This design was run with modified .lib files in place of the original ASAP7 PDK's. Gate delays, capacitances and power were changed (see the excerpt below), so these are not the results of the original ASAP7. The PDK's .lef, .gds and wire RC files are unchanged.

--- src/rtl/cra_sub8_pipe.sv ---
`default_nettype none
// ============================================================================
// Module   : cra_sub8_pipe
// Brief    : Two-stage pipelined ripple subtractor, d = a - b - bin, with
//            borrow-out and signed overflow; valid/ready on both sides.
// Revision : 1.0 - initial release
// ============================================================================
module cra_sub8_pipe #(
  parameter int N = 8,
  parameter int M = N / 2
) (
  input  logic         clk,
  input  logic         rst_n,
  input  logic         in_valid,
  output logic         in_ready,
  input  logic [N-1:0] a,
  input  logic [N-1:0] b,
  input  logic         bin,
  output logic         out_valid,
  input  logic         out_ready,
  output logic [N-1:0] d,
  output logic         bout,
  output logic         ovf
);

  localparam int H = N - M;

  // Subtraction as x + ~y + c: a carry of 1 means "no borrow".
  logic [M-1:0] w_d_lo;
  logic [M:0]   w_c1;
  logic [H-1:0] w_d_hi;
  logic [H:0]   w_c2;

  logic         w_s1_load;
  logic         w_s2_load;

  logic         r_s1_valid;
  logic [M-1:0] r_d_lo;
  logic         r_c1;
  logic [H-1:0] r_a_hi;
  logic [H-1:0] r_b_hi;

  logic         r_s2_valid;
  logic [N-1:0] r_d;
  logic         r_bout;
  logic         r_ovf;

  assign w_c1[0] = ~bin;

  for (genvar i = 0; i < M; i++) begin : g_lo_slice
    assign w_d_lo[i]   = a[i] ^ ~b[i] ^ w_c1[i];
    assign w_c1[i+1]   = (a[i] & ~b[i]) | (w_c1[i] & (a[i] ^ ~b[i]));
  end

  assign w_c2[0] = r_c1;

  for (genvar j = 0; j < H; j++) begin : g_hi_slice
    assign w_d_hi[j]   = r_a_hi[j] ^ ~r_b_hi[j] ^ w_c2[j];
    assign w_c2[j+1]   = (r_a_hi[j] & ~r_b_hi[j]) | (w_c2[j] & (r_a_hi[j] ^ ~r_b_hi[j]));
  end

  // in_ready depends on out_ready but never on in_valid.
  assign w_s2_load = r_s1_valid && (!r_s2_valid || out_ready);
  assign in_ready  = !r_s1_valid || w_s2_load;
  assign w_s1_load = in_valid && in_ready;

  always_ff @(posedge clk or negedge rst_n) begin
    if (!rst_n) begin
      r_s1_valid <= 1'b0;
      r_d_lo     <= '0;
      r_c1       <= 1'b0;
      r_a_hi     <= '0;
      r_b_hi     <= '0;
    end else if (w_s1_load) begin
      r_s1_valid <= 1'b1;
      r_d_lo     <= w_d_lo;
      r_c1       <= w_c1[M];
      r_a_hi     <= a[N-1:M];
      r_b_hi     <= b[N-1:M];
    end else if (w_s2_load) begin
      r_s1_valid <= 1'b0;
    end
  end

  always_ff @(posedge clk or negedge rst_n) begin
    if (!rst_n) begin
      r_s2_valid <= 1'b0;
      r_d        <= '0;
      r_bout     <= 1'b0;
      r_ovf      <= 1'b0;
    end else if (w_s2_load) begin
      r_s2_valid <= 1'b1;
      r_d        <= {w_d_hi, r_d_lo};
      r_bout     <= ~w_c2[H];
      r_ovf      <= (r_a_hi[H-1] != r_b_hi[H-1]) && (w_d_hi[H-1] != r_a_hi[H-1]);
    end else if (out_ready) begin
      r_s2_valid <= 1'b0;
    end
  end

  assign out_valid = r_s2_valid;
  assign d         = r_d;
  assign bout      = r_bout;
  assign ovf       = r_ovf;

endmodule
`default_nettype wire

--- config.mk ---
export PLATFORM = asap7
export DESIGN_NAME = cra_sub8_pipe
export DESIGN_NICKNAME = d
export VERILOG_FILES = /design/src/rtl/cra_sub8_pipe.sv
export SDC_FILE = /design/constraint.sdc
export NUM_CORES = 1
export LEC_CHECK = 0
export ABC_AREA = 1
export BUFFER_PORTS_ARGS = -buffer_cell BUFx2_ASAP7_75t_R
export CAP_MARGIN = 20
export CORE_UTILIZATION = 30
export CORNER = TC
export CTS_CLUSTER_DIAMETER = 30
export CTS_CLUSTER_SIZE = 12
export DETAILED_ROUTE_END_ITERATION = 10
export GPL_ROUTABILITY_DRIVEN = 1
export GPL_TIMING_DRIVEN = 1
export PLACE_DENSITY_LB_ADDON = 0.25
export SETUP_SLACK_MARGIN = 40.0
export SLEW_MARGIN = 20
export SYNTH_ARGS = -nofsm -noshare
export SYNTH_HDL_FRONTEND = slang
export SYNTH_SLANG_ARGS = --single-unit
export TC_NLDM_LIB_FILES = /design/modified/asap7sc7p5t_AO_RVT_TT_nldm_211120.lib /design/modified/asap7sc7p5t_INVBUF_RVT_TT_nldm_220122.lib /design/modified/asap7sc7p5t_OA_RVT_TT_nldm_211120.lib /design/modified/asap7sc7p5t_SIMPLE_RVT_TT_nldm_211120.lib /design/modified/asap7sc7p5t_SEQ_RVT_TT_nldm_220123.lib
--- constraint.sdc ---
# times in ps, capacitances in fF
create_clock -name clk -period 310 [get_ports clk]
set_input_delay 31 -clock clk [delete_from_list [all_inputs] [get_ports clk]]
set_output_delay 31 -clock clk [all_outputs]
set_load 3 [all_outputs]
--- asap7_excerpts/config.mk ---
# Excerpt of asap7/config.mk
# The design's config.mk overrides what is set with ?=.
export DONT_USE_CELLS          = *x1p*_ASAP7* *xp*_ASAP7*
export DONT_USE_CELLS          += SDF* ICG*
export MIN_ROUTING_LAYER       ?= M2
export MIN_CLK_ROUTING_LAYER   ?= M4
export MAX_ROUTING_LAYER       ?= M7
--- asap7_excerpts/tech.lef ---
# Excerpt of asap7/lef/asap7_tech_1x_201209.lef
LAYER M1
  TYPE ROUTING ;
  DIRECTION VERTICAL ;
  PITCH 0.036 ;
  WIDTH 0.018 ;
END M1
LAYER M2
  TYPE ROUTING ;
  DIRECTION HORIZONTAL ;
  WIDTH 0.018 ;
  PITCH 0.045 0.036 ;
END M2
LAYER M3
  TYPE ROUTING ;
  DIRECTION VERTICAL ;
  PITCH 0.036 ;
  WIDTH 0.018 ;
END M3
LAYER M4
  TYPE ROUTING ;
  DIRECTION HORIZONTAL ;
  PITCH 0.048 ;
  WIDTH 0.024 ;
END M4
LAYER M5
  TYPE ROUTING ;
  DIRECTION VERTICAL ;
  PITCH 0.048 ;
  WIDTH 0.024 ;
END M5
LAYER M6
  TYPE ROUTING ;
  DIRECTION HORIZONTAL ;
  PITCH 0.064 ;
  WIDTH 0.032 ;
END M6
LAYER M7
  TYPE ROUTING ;
  DIRECTION VERTICAL ;
  PITCH 0.064 ;
  WIDTH 0.032 ;
  TYPE ROUTING ;
  DIRECTION VERTICAL ;
END M7
# Excerpt of asap7/lef/asap7sc7p5t_28_R_1x_220121a.lef
SITE asap7sc7p5t
  CLASS CORE ;
  SIZE 0.054 BY 0.270 ;
END asap7sc7p5t
--- asap7_excerpts/setRC.tcl ---
# Excerpt of asap7/setRC.tcl
# kohm/um and fF/um, for estimates until the routed wires are extracted.
set_layer_rc -layer M2 -resistance 4.62311E-02 -capacitance 1.84542E-01
set_layer_rc -layer M3 -resistance 3.63251E-02 -capacitance 1.53955E-01
set_layer_rc -layer M4 -resistance 2.03083E-02 -capacitance 1.89434E-01
set_layer_rc -layer M5 -resistance 1.93005E-02 -capacitance 1.71593E-01
set_layer_rc -layer M6 -resistance 1.18619E-02 -capacitance 1.76146E-01
set_layer_rc -layer M7 -resistance 1.25311E-02 -capacitance 1.47030E-01
set_wire_rc -signal -resistance 3.23151E-02 -capacitance 1.73323E-01
set_wire_rc -clock -resistance 5.13971E-02 -capacitance 1.44549E-01
--- asap7_excerpts/modified/cells.lib ---
/* modified .lib: these are not the original PDK's values */
/* An excerpt, not the whole library; the values are the modified ones that the flow read. Cells:
   for some kinds of gate, the type with the most total area after synthesis (run 1). Some cells of
   the worst setup path after layout (run 1) are included. Some of that path's arcs have their delay
   table, with only the index points near the path's slews and loads. Of an arc's conditions, only
   those that set its delay on the path are kept. The other tables are samples, cut to their first
   index points. Units and nominal conditions, the same in each file, are given once. Other cells,
   attributes and tables are omitted. */
/* /design/modified/asap7sc7p5t_AO_RVT_TT_nldm_211120.lib (modified) */
library (asap7sc7p5t_AO_RVT_TT_nldm_211120) {
  delay_model : table_lookup;
  capacitive_load_unit (1,ff);
  leakage_power_unit : "1pW";
  time_unit : "1ps";
  voltage_unit : "1V";
  input_threshold_pct_fall : 50;
  input_threshold_pct_rise : 50;
  nom_voltage : 0.7;
  output_threshold_pct_fall : 50;
  output_threshold_pct_rise : 50;
  slew_lower_threshold_pct_fall : 10;
  slew_lower_threshold_pct_rise : 10;
  slew_upper_threshold_pct_fall : 90;
  slew_upper_threshold_pct_rise : 90;
  lu_table_template (delay_template_7x7_x1) {
    variable_1 : input_net_transition;
    variable_2 : total_output_net_capacitance;
  }
  cell (AOI21x1_ASAP7_75t_R) {
    area : 0.11664;
    leakage_power () {
      value : 99.028;
    }
    pin (Y) {
      direction : output;
      function : "(!A1 * !B) + (!A2 * !B)";
      timing () {
        related_pin : "A1";
        timing_sense : negative_unate;
        timing_type : combinational;
        cell_rise (delay_template_7x7_x1) {
          index_1 ("5, 10");
          index_2 ("0.36, 0.72");
          values ( \
            "7.56607, 8.98102", \
            "8.72096, 10.1225" \
          );
        }
      }
    }
    pin (A1) {
      direction : input;
      capacitance : 1.09027;
    }
    pin (A2) {
      direction : input;
      capacitance : 0.944023;
    }
    pin (B) {
      direction : input;
      capacitance : 1.11168;
    }
  }
}
/* /design/modified/asap7sc7p5t_INVBUF_RVT_TT_nldm_220122.lib (modified) */
library (asap7sc7p5t_INVBUF_RVT_TT_nldm_211120) {
  lu_table_template (delay_template_7x7_x1) {
    variable_1 : input_net_transition;
    variable_2 : total_output_net_capacitance;
  }
  cell (BUFx3_ASAP7_75t_R) {
    area : 0.08748;
    leakage_power () {
      value : 147.338;
    }
    pin (Y) {
      direction : output;
      function : "A";
      timing () {
        related_pin : "A";
        timing_sense : positive_unate;
        timing_type : combinational;
        cell_rise (delay_template_7x7_x1) {
          index_1 ("5, 10, 20");
          index_2 ("1.44, 2.88");
          values ( \
            "17.7896, 20.5819", \
            "19.8453, 22.6236", \
            "23.6632, 26.4139" \
          );
        }
      }
    }
    pin (A) {
      direction : input;
      capacitance : 0.478488;
    }
  }
  cell (INVx1_ASAP7_75t_R) {
    area : 0.04374;
    leakage_power () {
      value : 29.1605;
    }
    pin (Y) {
      direction : output;
      function : "!A";
      timing () {
        related_pin : "A";
        timing_sense : negative_unate;
        timing_type : combinational;
        cell_fall (delay_template_7x7_x1) {
          index_1 ("40, 80");
          index_2 ("0.72, 1.44");
          values ( \
            "9.81906, 13.1887", \
            "12.8446, 17.5512" \
          );
        }
      }
    }
    pin (A) {
      direction : input;
      capacitance : 0.495942;
    }
  }
}
/* /design/modified/asap7sc7p5t_OA_RVT_TT_nldm_211120.lib (modified) */
library (asap7sc7p5t_OA_RVT_TT_nldm_211120) {
  lu_table_template (delay_template_7x7_x1) {
    variable_1 : input_net_transition;
    variable_2 : total_output_net_capacitance;
  }
  cell (OAI21x1_ASAP7_75t_R) {
    area : 0.11664;
    leakage_power () {
      value : 123.275;
    }
    pin (Y) {
      direction : output;
      function : "(!A1 * !A2) + (!B)";
      timing () {
        related_pin : "B";
        timing_sense : negative_unate;
        timing_type : combinational;
        when : "(!A1 * A2)";
        cell_rise (delay_template_7x7_x1) {
          index_1 ("10, 20");
          index_2 ("0.72, 1.44");
          values ( \
            "7.37445, 8.94861", \
            "9.75859, 11.9082" \
          );
        }
      }
    }
    pin (A1) {
      direction : input;
      capacitance : 1.22364;
    }
    pin (A2) {
      direction : input;
      capacitance : 1.04775;
    }
    pin (B) {
      direction : input;
      capacitance : 1.37576;
    }
  }
}
/* /design/modified/asap7sc7p5t_SIMPLE_RVT_TT_nldm_211120.lib (modified) */
library (asap7sc7p5t_SIMPLE_RVT_TT_nldm_211120) {
  lu_table_template (delay_template_7x7_x1) {
    variable_1 : input_net_transition;
    variable_2 : total_output_net_capacitance;
  }
  power_lut_template (power_template_7x7_x1) {
    variable_1 : input_transition_time;
    variable_2 : total_output_net_capacitance;
  }
  cell (FAx1_ASAP7_75t_R) {
    area : 0.20412;
    leakage_power () {
      value : 193.092;
    }
    pin (CON) {
      direction : output;
      function : "(!A * !B) + (!A * !CI) + (!B * !CI)";
      timing () {
        related_pin : "CI";
        timing_sense : negative_unate;
        timing_type : combinational;
        when : "(!A * B)";
        cell_rise (delay_template_7x7_x1) {
          index_1 ("10, 20");
          index_2 ("1.44, 2.88, 5.76");
          values ( \
            "31.3119, 45.1428, 72.7739", \
            "35.0692, 48.8812, 76.4635" \
          );
        }
      }
      internal_power () {
        related_pin : "CI";
        when : "(!A * B)";
        rise_power (power_template_7x7_x1) {
          index_1 ("5, 10, 20");
          index_2 ("0.72, 1.44, 2.88");
          values ( \
            "0.301242, 0.302412, 0.30352", \
            "0.299112, 0.300141, 0.301504", \
            "0.292609, 0.295733, 0.297665" \
          );
        }
      }
    }
    pin (SN) {
      direction : output;
      function : "(A * B * !CI) + (A * !B * CI) + (!A * B * CI) + (!A * !B * !CI)";
    }
    pin (A) {
      direction : input;
      capacitance : 1.46157;
    }
    pin (B) {
      direction : input;
      capacitance : 1.59737;
    }
    pin (CI) {
      direction : input;
      capacitance : 1.19557;
    }
  }
  cell (NAND2x1_ASAP7_75t_R) {
    area : 0.08748;
    pin (Y) {
      direction : output;
      function : "(!A) + (!B)";
      timing () {
        related_pin : "A";
        timing_sense : negative_unate;
        timing_type : combinational;
        cell_fall (delay_template_7x7_x1) {
          index_1 ("40, 80, 160");
          index_2 ("0.72, 1.44");
          values ( \
            "11.3713, 14.0258", \
            "14.0053, 17.6411", \
            "16.4208, 21.5752" \
          );
        }
      }
    }
    pin (A) {
      direction : input;
      capacitance : 0.762441;
    }
    pin (B) {
      direction : input;
      capacitance : 0.762555;
    }
  }
  cell (NAND2x2_ASAP7_75t_R) {
    area : 0.1458;
    leakage_power () {
      value : 98.5343;
    }
    pin (Y) {
      direction : output;
      function : "(!A) + (!B)";
      internal_power () {
        related_pin : "B";
        rise_power (power_template_7x7_x1) {
          index_1 ("5, 10");
          index_2 ("1.44, 2.88, 5.76");
          values ( \
            "0.428735, 0.445184, 0.462473", \
            "0.411673, 0.426922, 0.439912" \
          );
        }
      }
    }
    pin (A) {
      direction : input;
      capacitance : 1.47998;
    }
    pin (B) {
      direction : input;
      capacitance : 1.57043;
    }
  }
  cell (TIEHIx1_ASAP7_75t_R) {
    area : 0.04374;
    leakage_power () {
      value : 0.508563;
    }
    pin (H) {
      direction : output;
      function : "1";
    }
  }
}
/* /design/modified/asap7sc7p5t_SEQ_RVT_TT_nldm_220123.lib (modified) */
library (asap7sc7p5t_SEQ_RVT_TT_nldm_220123) {
  lu_table_template (delay_template_7x7) {
    variable_1 : input_net_transition;
    variable_2 : total_output_net_capacitance;
  }
  power_lut_template (passive_power_template_7x1) {
    variable_1 : input_transition_time;
  }
  cell (DFFASRHQNx1_ASAP7_75t_R) {
    area : 0.37908;
    leakage_power () {
      value : 233.73;
    }
    pin (QN) {
      direction : output;
      function : "IQN";
      timing () {
        related_pin : "CLK";
        timing_sense : non_unate;
        timing_type : rising_edge;
        cell_fall (delay_template_7x7) {
          index_1 ("40, 80, 160");
          index_2 ("0.72, 1.44, 2.88, 5.76");
          values ( \
            "66.1954, 72.326, 81.8726, 95.9799", \
            "74.8042, 80.9551, 90.5044, 104.616", \
            "86.6345, 92.7388, 102.275, 116.386" \
          );
        }
      }
    }
    pin (CLK) {
      direction : input;
      capacitance : 0.490673;
      internal_power () {
        when : "(!D * !RESETN * !SETN * !QN)";
        rise_power (passive_power_template_7x1) {
          index_1 ("5, 10");
          values ( \
            "0.459264, 0.454266" \
          );
        }
      }
    }
    pin (D) {
      direction : input;
      capacitance : 0.59538;
    }
    pin (RESETN) {
      direction : input;
      capacitance : 0.784177;
    }
    pin (SETN) {
      direction : input;
      capacitance : 1.14422;
    }
    ff (IQN,IQNN) {
      clear : "!SETN";
      clocked_on : "CLK";
      next_state : "!D";
      preset : "!RESETN";
    }
  }
}
The following results are with the modified .lib, not the original.
Use of the excerpt's cells after synthesis (run 1) --
Cells by type:
- DFFASRHQNx1 | number 25, area 9.477 sq um
- NAND2x2 | number 20, area 2.916 sq um
- NAND2x1 | number 19, area 1.662 sq um
- FAx1 | number 8, area 1.633 sq um
- INVx1 | number 33, area 1.443 sq um
- OAI21x1 | number 11, area 1.283 sq um
- BUFx3 | number 4, area 0.350 sq um
- AOI21x1 | number 1, area 0.117 sq um
- TIEHIx1 | number 1, area 0.044 sq um
- other types (8) | number 24, area 3.455 sq um
- total | number 146, area 22.380 sq um

Worst setup path after layout (run 1), arc by arc --
With extracted wires. A load is pins plus wire; the timer also models wire resistance, so a delay can differ from the table's value at that load.
Launch: kind register to register, launch clock arrival 58.7 ps
Arcs:
- DFFASRHQNx1 | timing arc CLK to QN, edge in and out rise to fall, wire delay to the input 0.0 ps, input slew 52.9 ps, load 2.25 fF, arc delay 80.4 ps, arrival at the output 139.1 ps
- FAx1 | timing arc B to CON, edge in and out fall to rise, wire delay to the input 0.1 ps, input slew 36.0 ps, load 0.52 fF, arc delay 34.4 ps, arrival at the output 173.7 ps
- INVx1 | timing arc A to Y, edge in and out rise to fall, wire delay to the input 0.0 ps, input slew 42.2 ps, load 1.37 fF, arc delay 13.0 ps, arrival at the output 186.7 ps
- FAx1 | timing arc CI to CON, edge in and out fall to rise, wire delay to the input 0.1 ps, input slew 14.5 ps, load 1.52 fF, arc delay 33.7 ps, arrival at the output 220.6 ps
- FAx1 | timing arc A to CON, edge in and out rise to fall, wire delay to the input 0.1 ps, input slew 58.0 ps, load 2.12 fF, arc delay 42.3 ps, arrival at the output 263.0 ps
- FAx1 | timing arc A to SN, edge in and out fall to rise, wire delay to the input 0.2 ps, input slew 53.9 ps, load 0.83 fF, arc delay 57.1 ps, arrival at the output 320.3 ps
- NAND2x1 | timing arc A to Y, edge in and out rise to fall, wire delay to the input 0.0 ps, input slew 53.2 ps, load 1.44 fF, arc delay 15.2 ps, arrival at the output 335.5 ps
- OAI21x1 | timing arc B to Y, edge in and out fall to rise, wire delay to the input 0.1 ps, input slew 15.4 ps, load 0.62 fF, arc delay 8.4 ps, arrival at the output 344.0 ps
At the end point: arrival time 344.1 ps, data required time 350.1 ps, setup slack 6.1 ps

The following results are with the modified .lib, not the original.
==> results of run 1 <==
## cell type report
class                           count  area [um2]
Fill cell                         394        43.4
Multi-Input combinational cell     75        10.2
Inverter                           39        1.87
Tap cell                           62        1.81
Timing Repair Buffer               48        3.69
Tie cell                           25        1.09
Sequential cell                    25        9.48
Clock buffer                        3       0.219
Clock inverter                      1       0.102
## cell usage in the layout, fill, tap and decap left out
cell / count
BUFx2_ASAP7_75t_R: 46
NAND2x2_ASAP7_75t_R: 20
NAND2x1_ASAP7_75t_R: 19
OAI21x1_ASAP7_75t_R: 11
BUFx3_ASAP7_75t_R: 3
INVx4_ASAP7_75t_R: 1
INVx5_ASAP7_75t_R: 2
AOI21x1_ASAP7_75t_R: 1
NAND3x1_ASAP7_75t_R: 14
FAx1_ASAP7_75t_R: 8
NAND3x2_ASAP7_75t_R: 1
TIEHIx1_ASAP7_75t_R: 25
AO21x1_ASAP7_75t_R: 1
INVx2_ASAP7_75t_R: 4
BUFx6f_ASAP7_75t_R: 2
INVx1_ASAP7_75t_R: 33
DFFASRHQNx1_ASAP7_75t_R: 25
## metal layers
layer,GRT usage (%),vias to the layer above
M7,0,-
M6,0,0
M1,-,517
M3,7.56,55
M2,9.07,674
M5,1.84,0
M4,1.41,16
## sequential cells by signal, summed over array words and instances (netlist names)
| name | cells |
|---|---|
| bout | 1 |
| r_s1_valid | 1 |
| r_a_hi | 4 |
| d | 8 |
| r_d_lo | 4 |
| out_valid | 1 |
| ovf | 1 |
| r_c1 | 1 |
| r_b_hi | 4 |
## what timing repair did
item	4_1_cts	5_1_grt
endpoints found under the hold margin	34	1
pin swaps	2	1
setup endpoints to repair	5	4
hold buffers	10	1
setup buffers	3	0
gates resized for setup	0	0
## report_power, final
| group | switching, uW | leakage [uW] | internal (uW) |
|---|---|---|---|
| clock network | 31.1 | 0.000220 | 17.2 |
| logic | 78.9 | 0.00746 | 76.8 |
| registers | 16.7 | 0.00348 | 198 |
| total | 127 | 0.0112 | 292 |
## worst register-to-register path, stage by stage (launching register included)
cell                     delay [ps]
DFFASRHQNx1_ASAP7_75t_R          80
FAx1_ASAP7_75t_R                 35
INVx1_ASAP7_75t_R                13
FAx1_ASAP7_75t_R                 34
FAx1_ASAP7_75t_R                 42
FAx1_ASAP7_75t_R                 57
NAND2x1_ASAP7_75t_R              15
OAI21x1_ASAP7_75t_R               9
## per-stage QoR
stage / worst slack (ps) / hold WS, ps / std cells
after floorplan: 7.10 / 8.78 / 170
after global placement: 13.4 / 59.0 / 259
after detailed placement: 7.66 / 59.4 / 260
after CTS: 5.40 / 1.04 / 277
after global routing: -4.48 / 0.0532 / 278
final: 6.08 / 1.13 / 278
## final timing paths
kind / startpoint / to / slack [ps] / depth (start not counted)
max: r_a_hi[0]$_DFFE_PN0P_ / d[7]$_DFFE_PN0P_ / 6 / 7
min: rst_n / d[5]$_DFFE_PN0P_ / 1 / 2
max reg2reg: r_a_hi[0]$_DFFE_PN0P_ / d[7]$_DFFE_PN0P_ / 6 / 7
min reg2reg: d[6]$_DFFE_PN0P_ / d[6]$_DFFE_PN0P_ / 55 / 1
max in group asynchronous: rst_n / d[7]$_DFFE_PN0P_ / 273 / 2
min in group clk: out_ready / out_valid$_DFFE_PN0P_ / 4 / 4
## kinds of logic after synthesis
kind of cell	Yosys count	share of synthesized area, %
AOI/OAI and AO/OA	13	6.64
other	1	0.195
DFF	25	42.3
adders and majority gates	8	7.30
and+or+nand+nor	54	31.8
buffers and inverters	45	11.7
==> impl_summary.md, run 1 <==
Routing
Summed over all nets, wire length on M4 after detailed routing comes to 27 um. Wires add up to 323 um. The post-detailed-route DRC marker count is 0. The count of antenna-violating nets left after detailed routing is 0. The first TritonRoute pass finished after 3 iterations. The top routing layer in use is M5. The via count is between 1000 and 1500. The detailed router finished its first iteration with 24 violations.

For this block, wires on M2 add up to between 100 and 150 um. Dividing the detail-routed via count by the number of cells gives 4.54. In the detailed route, the total length drawn on M3 is around 150 um. The routed wire length per instance is 1.16 um.

Timing
The clock skew after layout is ~6.5 ps. The hold violation total from the final report is 0. The highest attainable clock frequency is 3290 MHz. The minimum clock period is between 300 and 400 ps. Dividing the final minimum period by the clock period gives between 90% and 100%. Setup repair after global routing could not meet its margin everywhere. The number of pins with negative max-slew slack in the final report came to 0. Measured against its own limit, the worst slew margin works out to a little under three fifths.

The slew at the pin closest to its max-slew limit is between 100 and 150 ps. The sum of negative setup slack is 0 ps. The count of final setup violators is 0.

Synthesis
The number of synthesis warnings is 1. In the synthesized netlist the async set-or-reset flop fraction comes to 100%. The cell area after synthesis is 22.4 um2. In the post-synthesis netlist, the biggest area contributors are DFFASRHQNx1_ASAP7_75t_R (42%), NAND2x2_ASAP7_75t_R (13%), NAND3x1_ASAP7_75t_R (10%). By count the netlist is led by INVx1_ASAP7_75t_R (33), DFFASRHQNx1_ASAP7_75t_R (25), NAND2x2_ASAP7_75t_R (20). The most common cell in the synthesized netlist is INVx1_ASAP7_75t_R. The share of synthesized area occupied by flip-flops and latches is a little over two fifths. The cell type with the largest total area after synthesis is DFFASRHQNx1_ASAP7_75t_R. Counting every instance in the synthesized netlist gives ~150. The unique cell type count in the Yosys netlist is 17.

The register bit count reported by yosys is 25. The synthesized area per cell is between 0.15 and 0.2 um2. The dominant synthesized flop cell is DFFASRHQNx1_ASAP7_75t_R. Summed over its instances, the top area cell type makes up 42.3% of the synthesized netlist area.

Worst setup path
The number of buffers and inverters on the critical path is 1. The top fanout value on the critical path is 2. The critical path endpoint category is a flop. STA classifies the critical path startpoint as a flop. The kind of cell adding the most delay to the critical path is adder cells.

The required time of the worst setup path is around 350 ps. The cell with the most instances on the worst path is FAx1_ASAP7_75t_R. In this design, the stage delay of the slowest critical-path cell is 80 ps. The cell with the largest stage delay on the worst path is DFFASRHQNx1_ASAP7_75t_R. The category of the most critical setup path is flop to flop. The arrival time at the worst endpoint is roughly 340 ps. Traced cell by cell, the critical path runs through FAx1 -> INVx1 -> FAx1 -> FAx1 -> FAx1 -> NAND2x1 -> OAI21x1.

Clocking
TritonCTS built the clock tree. The CTS buffer count is 3. CTS built an H-tree with a depth of 1. The maximum buffer depth of the clock tree is 2. Clock tree synthesis found a total of 25 sinks. CTS placed an instance of BUFx2_ASAP7_75t_R at the clock tree root.

The clock latency of the later-clocked register in the worst-skew pair is 60 ps. Clock-pin slew was measured on the worst setup and hold paths at 53 ps.

Placement
Summing all placed instances gives a cell area of between 20 and 30 um2. The number of buffers added on ports is 32. The total half-perimeter wirelength after legalization and detailed placement is ~250 um. The congestion estimate from routability-driven global placement came to between 0.4 and 0.5.

Die
The core area is between 70 and 80 um2. From left edge to right edge, the die measures approximately 11 um. The I/O pin count is 33. The vertical extent of the die is around 11 um. The total die area is roughly 110 um2. For this configuration, the core starts out at a cell density of approximately 31%. The number of placement rows is 31.

Global route
The global-route wire length before repair is approximately 600 um. The via count of the first global-routing pass is 1370. Global routing used under 10% of the available tracks. Entering global routing, the biggest net connects 26 pins. The total congestion overflow is 0.

Power and ir drop
The power per standard cell area is 14700 nW/um2. IR analysis of the VDD net gives a maximum drop of 2.80 mV. The design draws between 400 and 500 uW. The static power due to leakage is approximately 0.011 uW.

Cells and area
Of the cells placed in the final design, the portion with a size suffix greater than 1 is about 37%. The finished cells cover around 28 um2. From synthesis to final layout, the design area changed by 27.3%. The number of antenna cells inserted is 0.

Cells fill about 40% of the core in the end. The count of nets after finishing is between 200 and 250.

Hold path
The tightest min-delay check is of the primary input to asynchronous set/reset pin type.

Job
Across the run, the number of max-cap violations was 0.

Status
The run finished with clean final reports.
No activity file was read; power rests on OpenSTA's default activity.
==> run 2: changes to the inputs <==
--- a/config.mk
+++ b/config.mk
@@ -5,9 +5,9 @@
 export SDC_FILE = /design/constraint.sdc
 export NUM_CORES = 1
 export LEC_CHECK = 0
-export ABC_AREA = 1
 export BUFFER_PORTS_ARGS = -buffer_cell BUFx2_ASAP7_75t_R
 export CAP_MARGIN = 20
+export CORE_MARGIN = 1.5
 export CORE_UTILIZATION = 30
 export CORNER = TC
 export CTS_CLUSTER_DIAMETER = 30
The following results are with the modified .lib, not the original.
==> impl_summary.md, run 2 <==
Synthesis
The library cell with the highest instance count after synthesis is INVx1_ASAP7_75t_R (unchanged). The cell type with the largest total area after synthesis is DFFASRHQNx1_ASAP7_75t_R (unchanged). The share of synthesized cell area in full adder, half adder and majority cells is 8.81% (was 7.30%).

The dominant synthesized flop cell is DFFASRHQNx1_ASAP7_75t_R (unchanged). The synthesized-area fraction occupied by and/or/nand/nor cells is 11.3% (was 31.8%). Top cell types by occurrence after synthesis: INVx1_ASAP7_75t_R (27), DFFASRHQNx1_ASAP7_75t_R (25), NOR2x1_ASAP7_75t_R (14) (was INVx1_ASAP7_75t_R (33), DFFASRHQNx1_ASAP7_75t_R (25), NAND2x2_ASAP7_75t_R (20)). The cell area after synthesis is 18.5 um2 (was 22.4 um2). The share of synthesized area occupied by flip-flops and latches is 51.1% (was 42.3%). The synthesized area per cell came to 0.152 um2 (was 0.153 um2).

The share of the synthesized netlist area taken by xor and xnor gates is 0% (unchanged). The combinational family with the most area after synthesis is compound AO/OA/AOI/OAI gates (was simple AND/OR/NAND/NOR gates). Top post-synthesis cells by area: DFFASRHQNx1_ASAP7_75t_R (51%), FAx1_ASAP7_75t_R (8.8%), NOR2x1_ASAP7_75t_R (6.6%) (was DFFASRHQNx1_ASAP7_75t_R (42%), NAND2x2_ASAP7_75t_R (13%), NAND3x1_ASAP7_75t_R (10%)). The unique cell type count in the Yosys netlist came to 18 (was 17). The post-synthesis cell count is 122 (was 146). The register bit count reported by yosys is 25 (unchanged). The top cell type's share of synthesized area came to 51.1% (was 42.3%). The fraction of the mapped netlist area in compound gates was 18.4% (was 6.64%). The number of synthesis warnings came to 1 (unchanged). The async set-or-reset flop fraction in the synthesized netlist is 100% (unchanged).

Placement
The total half-perimeter wirelength after legalization and detailed placement is 265 um (was 249 um). The final weighted congestion in routability-driven placement is 0.491 (was 0.495). The number of buffers added on ports was 32 (unchanged). The cell total after placement was 234 (was 260).

Timing
Setup repair after global routing missed its margin: yes (unchanged). The count of final setup violators came to 1 (was 0). The clock skew after layout is 5.32 ps (was 6.54 ps). The post-route fraction of the period consumed by the critical path is 105% (was 98.0%).

The final worst setup slack came to -15.4 ps (was 6.08 ps). The normalized max-slew margin is 56.8% (was 56.2%). The hold violation total from the final report is 0 (unchanged). The minimum clock period is 325 ps (was 304 ps).

The number of pins with negative max-slew slack in the final report was 0 (unchanged). The slew at the pin closest to its max-slew limit is 138 ps (was 140 ps). The highest attainable clock frequency is 3070 MHz (was 3290 MHz).

Job
The count of max-cap constraint violations is 0 (unchanged).

Die
The number of placement rows is 28 (was 31). The width of the die was 10.9 um (was 10.6 um). The core area is 59.2 um2 (was 71.9 um2). The vertical extent of the die is 10.9 um (was 10.6 um). The I/O pin count is 33 (unchanged).

The starting density of the core is 31.3% (was 31.1%). The total die area is 118 um2 (was 113 um2).

Worst setup path
The arrival time at the worst endpoint was 385 ps (was 344 ps). The register-to-register setup slack is -15 ps (was 6 ps). The kind of start point of the critical path is a flop (unchanged).

The critical path endpoint category is a flop (unchanged). The delay of the slowest cell on the worst path is 80 ps (about the same). The beginning of the worst register-to-register path is r_a_hi[0]$_DFFE_PN0P_ (unchanged). The category of the most critical setup path is flop to flop (unchanged). The endpoint of the lowest-slack register-to-register path is d[7]$_DFFE_PN0P_ (unchanged).

The required time of the worst setup path is 370 ps (was 350 ps). The logic depth of the worst register-to-register path came to 7 (unchanged). The cell with the most instances on the worst path is FAx1_ASAP7_75t_R (unchanged). The cell with the largest stage delay on the worst path was DFFASRHQNx1_ASAP7_75t_R (unchanged). Cell-by-cell listing of the critical path: FAx1 -> INVx1 -> FAx1 -> FAx1 -> FAx1 -> OR3x1 -> OA21x2 (was FAx1 -> INVx1 -> FAx1 -> FAx1 -> FAx1 -> NAND2x1 -> OAI21x1).

The top fanout value on the critical path is 2 (unchanged).

Cells and area
Most frequent cells in the layout: BUFx2_ASAP7_75t_R (53), INVx1_ASAP7_75t_R (26), DFFASRHQNx1_ASAP7_75t_R (25), TIEHIx1_ASAP7_75t_R (25), NOR2x1_ASAP7_75t_R (14) (was BUFx2_ASAP7_75t_R (46), INVx1_ASAP7_75t_R (33), DFFASRHQNx1_ASAP7_75t_R (25), TIEHIx1_ASAP7_75t_R (25), NAND2x2_ASAP7_75t_R (20)). The count of nets after finishing is 232 (was 246). The number of flip-flops in the largest register is 8 (unchanged). The number of antenna cells inserted came to 0 (unchanged). The fraction of layout instances using a drive strength above 1 is 40.6% (was 36.6%). The most frequent standard cell in the layout excluding fill and tap cells is BUFx2_ASAP7_75t_R (unchanged).

The layout-stage area growth over the synthesis result is 36.2% (was 27.3%). The core utilization of the finished layout is 42.6% (was 39.6%). The final non-filler cell total came to 258 (was 278).

Clocking
The maximum buffer depth of the clock tree was 2 (unchanged). The TritonCTS clock tree is built (unchanged). The CTS buffer count is 3 (unchanged). The cell chosen for the clock root was BUFx2_ASAP7_75t_R (unchanged).

The CTS H-tree depth is 1 (unchanged). The register clock-pin slew on the reported worst setup and hold paths is 53 ps (about the same). The clock sink total is 25 (unchanged). The clock latency of the later-clocked register in the worst-skew pair is 59 ps (was 60 ps).

Power and ir drop
The worst supply voltage drop on vdd came to 2.93 mV (was 2.80 mV). The share of total power in combinational logic is 35.6% (was 37.1%). The sequential cell fraction of total power was 52.6% (was 51.3%).

The static power due to leakage is 0.0113 uW (was 0.0112 uW). The power per standard cell area is 15400 nW/um2 (was 14700 nW/um2). The switching power summed over all nets was 99.3 uW (was 127 uW). The share of power burned in the clock network is 11.9% (was 11.5%). The cell-internal power came to 290 uW (was 292 uW). The switching fraction of total power is 25.5% (was 30.2%).

Routing
The post-detailed-route DRC marker count is 0 (unchanged). The length of the first detailed-routing pass in iterations is 2 (was 3). The via count is 1252 (was 1262). The routed wire length per instance is 1.29 um (was 1.16 um).

The via density per instance came to 4.85 (was 4.54). The sum of routed wire length over all layers came to 332 um (was 323 um). The number of DRC violations after detailed-routing iteration 0 is 35 (was 24). The count of antenna-violating nets left after detailed routing is 0 (unchanged).

Hold path
The worst hold-check path type is primary input to asynchronous set/reset pin (unchanged).

Global route
The via count of the first global-routing pass is 1291 (was 1370). The total congestion overflow is 0 (unchanged). The global router's overall resource usage is 3.71% (was 4.04%). The global-route wire length before repair is 579 um (was 588 um). The pin count of the biggest net entering global routing is 27 (was 26).

Status
Outcome: finished with violations (was completed). The checks that failed: setup timing.
==> run 2: logic make-up after synthesis <==
kind of cell | count (synthesis)
buffers and inverters | 33
AO/OA/AOI/OAI | 31
flip-flops | 25
AND/OR/NAND/NOR | 24
adder cells (fa/ha/maj) | 8
other | 1
==> run 2: area by class of cell <==
class | instances | area [um2]
multi-input cells | 63 | 7.14
inverters | 27 | 1.20
repair buffers | 58 | 4.40
flip-flops and latches | 25 | 9.48
fillers | 321 | 34.0
well taps | 56 | 1.63
tie cells | 25 | 1.09
clock inverters | 1 | 0.0729
clock buffers | 3 | 0.219
==> run 2: critical path: cells and delay by family, from the launching register on <==
kind | cells | cell delay [ps]
buffers and inverters | 1 | 13
and+or+nand+nor | 1 | 38
adders and majority gates | 4 | 177
AOI/OAI and AO/OA | 1 | 18
DFF | 1 | 80
==> run 2: worst max path at each step <==
stage	to	cells past startpoint	start
finish	d[7]$_DFFE_PN0P_	7	r_a_hi[0]$_DFFE_PN0P_
global route	d[7]$_DFFE_PN0P_	7	r_a_hi[0]$_DFFE_PN0P_
CTS	d[7]$_DFFE_PN0P_	7	r_a_hi[0]$_DFFE_PN0P_
detailed placement	d[7]$_DFFE_PN0P_	7	r_a_hi[0]$_DFFE_PN0P_
global placement	d[7]$_DFFE_PN0P_	7	r_a_hi[0]$_DFFE_PN0P_
floorplan	d[7]$_DFFE_PN0P_	7	r_a_hi[0]$_DFFE_PN0P_
==> run 2: routing by layer <==
layer / up-vias / routed length [um] / track usage (%) / share of wire [%]
M2: 676 / 128 / 7.71 / 39
M1: 490 / - / - / -
M4: 22 / 23 / 1.43 / 6.9
M7: - / 0 / 0 / 0
M3: 64 / 155 / 7.06 / 47
M6: 0 / 0 / 0 / 0
M5: 0 / 24 / 1.96 / 7.2
==> run 2: metrics by stage <==
stage	power [uW]	setup TNS [ps]	worst slack, ps	hold slack, ps	area, um2
after floorplan	308	-9.80	-9.80	8.78	19.6
after detailed placement	344	-15.6	-15.6	53.0	23.4
after global routing	403	-40.1	-31.7	0.243	25.2
after global placement	343	-6.77	-6.77	51.4	23.4
after CTS	390	-18.4	-18.4	1.01	24.8
final	389	-15.4	-15.4	1.75	25.2
==> run 2: timing repair <==
| action | 4_1_cts | 5_1_grt |
|---|---|---|
| endpoints found under the hold margin | 35 | 5 |
| resized for setup | 2 | 2 |
| hold buffers | 14 | 5 |
| setup endpoints to repair | 5 | 5 |
| setup buffers | 1 | 0 |
| pin swaps | 1 | 1 |
==> run 2: power by group through the flow <==
| stage | logic, uW | clock network (uW) | registers, uW |
|---|---|---|---|
| finish | 138 | 46.1 | 204 |
| CTS | 139 | 47.0 | 205 |
| global route | 146 | 50.5 | 206 |
| floorplan | 99.6 | 0 | 209 |
| detailed placement | 134 | 0 | 210 |
| global placement | 132 | 0 | 210 |
==> run 3: changes to the inputs <==
--- a/config.mk
+++ b/config.mk
@@ -16,6 +16,7 @@
 export GPL_ROUTABILITY_DRIVEN = 1
 export GPL_TIMING_DRIVEN = 1
 export PLACE_DENSITY_LB_ADDON = 0.25
+export RECOVER_POWER = 100
 export SETUP_SLACK_MARGIN = 40.0
 export SLEW_MARGIN = 20
 export SYNTH_ARGS = -nofsm -noshare
The following results are with the modified .lib, not the original.
==> impl_summary.md, run 3 (synthesis gave the netlist of run 2 again) <==
Status
Outcome: finished with violations (unchanged). Violations in the final reports: setup timing (unchanged).

Timing
The final worst setup slack is -15.4 ps (about the same). The normalized max-slew margin is 56.8% (unchanged). The sum of negative setup slack is -15.4 ps (about the same). The minimum hold slack is 1.75 ps (unchanged). The count of final setup violators is 1 (unchanged). Setup repair after global routing missed its margin: yes (unchanged).

The slew at the pin closest to its max-slew limit is 138 ps (unchanged). The number of pins with negative max-slew slack in the final report is 0 (unchanged). The post-route fraction of the period consumed by the critical path is 105% (about the same). The minimum clock period was 325 ps (about the same). The clock skew after layout is 5.32 ps (about the same). The highest attainable clock frequency came to 3070 MHz (about the same). The hold violation total from the final report is 0 (unchanged).

Power and ir drop
The power per standard cell area is 15400 nW/um2 (about the same). The worst supply voltage drop on vdd is 2.93 mV (about the same). The static power due to leakage is 0.0113 uW (about the same).

Cells and area
The count of nets after finishing is 232 (unchanged). The layout-stage area growth over the synthesis result is 36.0% (was 36.2%). The sequential cell area is 9.48 um2 (unchanged).

The number of fill cells in the layout was 322 (was 321). The most frequent standard cell in the layout excluding fill and tap cells is BUFx2_ASAP7_75t_R (unchanged). The area of the multi-input gates was 7.14 um2 (unchanged). The number of antenna cells inserted is 0 (unchanged). The fraction of layout instances using a drive strength above 1 came to 40.6% (unchanged).

Most frequent cells in the layout: BUFx2_ASAP7_75t_R (55), INVx1_ASAP7_75t_R (26), DFFASRHQNx1_ASAP7_75t_R (25), TIEHIx1_ASAP7_75t_R (25), NOR2x1_ASAP7_75t_R (14) (was BUFx2_ASAP7_75t_R (53), INVx1_ASAP7_75t_R (26), DFFASRHQNx1_ASAP7_75t_R (25), TIEHIx1_ASAP7_75t_R (25), NOR2x1_ASAP7_75t_R (14)). The number of flip-flops in the largest register is 8 (unchanged). The core utilization of the finished layout is 42.6% (about the same). The final non-filler cell total is 258 (unchanged).

Clocking
The TritonCTS clock tree is built (unchanged). The maximum buffer depth of the clock tree is 2 (unchanged). The register clock-pin slew on the reported worst setup and hold paths came to 53 ps (about the same). The clock sink total is 25 (unchanged). The clock latency of the later-clocked register in the worst-skew pair is 59 ps (about the same). The cell chosen for the clock root is BUFx2_ASAP7_75t_R (unchanged).

The CTS H-tree depth came to 1 (unchanged). The CTS buffer count is 3 (unchanged).

Global route
The global-route wire length before repair is 579 um (unchanged). The global router's overall resource usage is 3.71% (unchanged). The pin count of the biggest net entering global routing is 27 (unchanged). The total congestion overflow is 0 (unchanged). The via count of the first global-routing pass is 1291 (unchanged).

Placement
The final weighted congestion in routability-driven placement came to 0.491 (unchanged). The number of buffers added on ports is 32 (unchanged). The cell total after placement is 234 (unchanged).

The pre-CTS setup slack is -15.6 ps (unchanged). The total half-perimeter wirelength after legalization and detailed placement was 265 um (unchanged).

Worst setup path
The required time of the worst setup path is 370 ps (about the same). The top fanout value on the critical path is 2 (unchanged). The arrival time at the worst endpoint is 385 ps (about the same).

The kind of start point of the critical path is a flop (unchanged). The source of the critical timing path is r_a_hi[0]$_DFFE_PN0P_ (unchanged). The category of the most critical setup path is flop to flop (unchanged). The beginning of the worst register-to-register path was r_a_hi[0]$_DFFE_PN0P_ (unchanged). The register-to-register setup slack came to -15 ps (about the same). The critical path endpoint category is a flop (unchanged).

Routing
The post-detailed-route DRC marker count was 0 (unchanged). The length of the first detailed-routing pass in iterations was 2 (unchanged). The top routing layer in use was M5 (unchanged). The detailed-routed wire length on M3 is 155 um (unchanged). The via density per instance is 4.85 (unchanged).

The number of DRC violations after detailed-routing iteration 0 is 35 (unchanged). The via count is 1252 (unchanged). The sum of routed wire length over all layers is 332 um (unchanged). The M4 wire length was 23 um (unchanged). The routed length on M2 came to 128 um (unchanged). The count of antenna-violating nets left after detailed routing is 0 (unchanged). The routed wire length per instance is 1.29 um (unchanged).

Die
The I/O pin count is 33 (unchanged). The total die area came to 118 um2 (unchanged). The width of the die is 10.9 um (unchanged). The core area is 59.2 um2 (unchanged). The vertical extent of the die is 10.9 um (unchanged). The starting density of the core is 31.3% (unchanged). The number of placement rows is 28 (unchanged).

Hold path
The worst hold-check path type is primary input to asynchronous set/reset pin (unchanged).

Job
The count of max-cap constraint violations is 0 (unchanged).
run 3: metal layers:
metal | vias up | GRT usage [%]
M5 | 0 | 1.96
M6 | 0 | 0
M3 | 64 | 7.06
M4 | 22 | 1.43
M2 | 676 | 7.71
M1 | 490 | -
M7 | - | 0
run 3: layout make-up:
class,instances,area share (%)
clock buffers,3,0.868
clock inverters,1,0.289
inverters,27,4.74
multi-input cells,63,28.3
flip-flops and latches,25,37.6
well taps,56,6.48
tie cells,25,4.34
repair buffers,58,17.4
run 3: report_power, final:
group	switching, uW	internal [uW]	total, uW	leakage, uW
logic	56.9	81.1	138	0.00745
clock network	30.2	15.9	46.1	0.000191
registers	12.2	192	204	0.00365
run 3: worst max-delay path: stages, from the launching register on:
cell and delay [ps]:
DFFASRHQNx1_ASAP7_75t_R 80, FAx1_ASAP7_75t_R 36, INVx1_ASAP7_75t_R 13, FAx1_ASAP7_75t_R 34
FAx1_ASAP7_75t_R 40, FAx1_ASAP7_75t_R 68, OR3x1_ASAP7_75t_R 38, OA21x2_ASAP7_75t_R 18
run 3: final timing paths:
kind,end,depth (start not counted)
max reg2reg,d[7]$_DFFE_PN0P_,7
min,r_b_hi[0]$_DFFE_PN0P_,2
max,d[7]$_DFFE_PN0P_,7
max in group asynchronous,r_d_lo[0]$_DFFE_PN0P_,2
min in group clk,r_a_hi[3]$_DFFE_PN0P_,3
min reg2reg,d[2]$_DFFE_PN0P_,1
run 3: through the flow:
stage | total power [uW] | cell area (um2)
after floorplan | 308 | 19.6
after global placement | 343 | 23.4
after detailed placement | 344 | 23.4
after CTS | 390 | 24.8
after global routing | 402 | 25.2
final | 389 | 25.2
run 3: repair_timing:
item,4_1_cts,5_1_grt
pin swaps,1,1
hold endpoints to repair,35,5
resized for setup,2,2
setup buffers,1,0
endpoints found under the setup margin,5,5
hold buffers,14,5
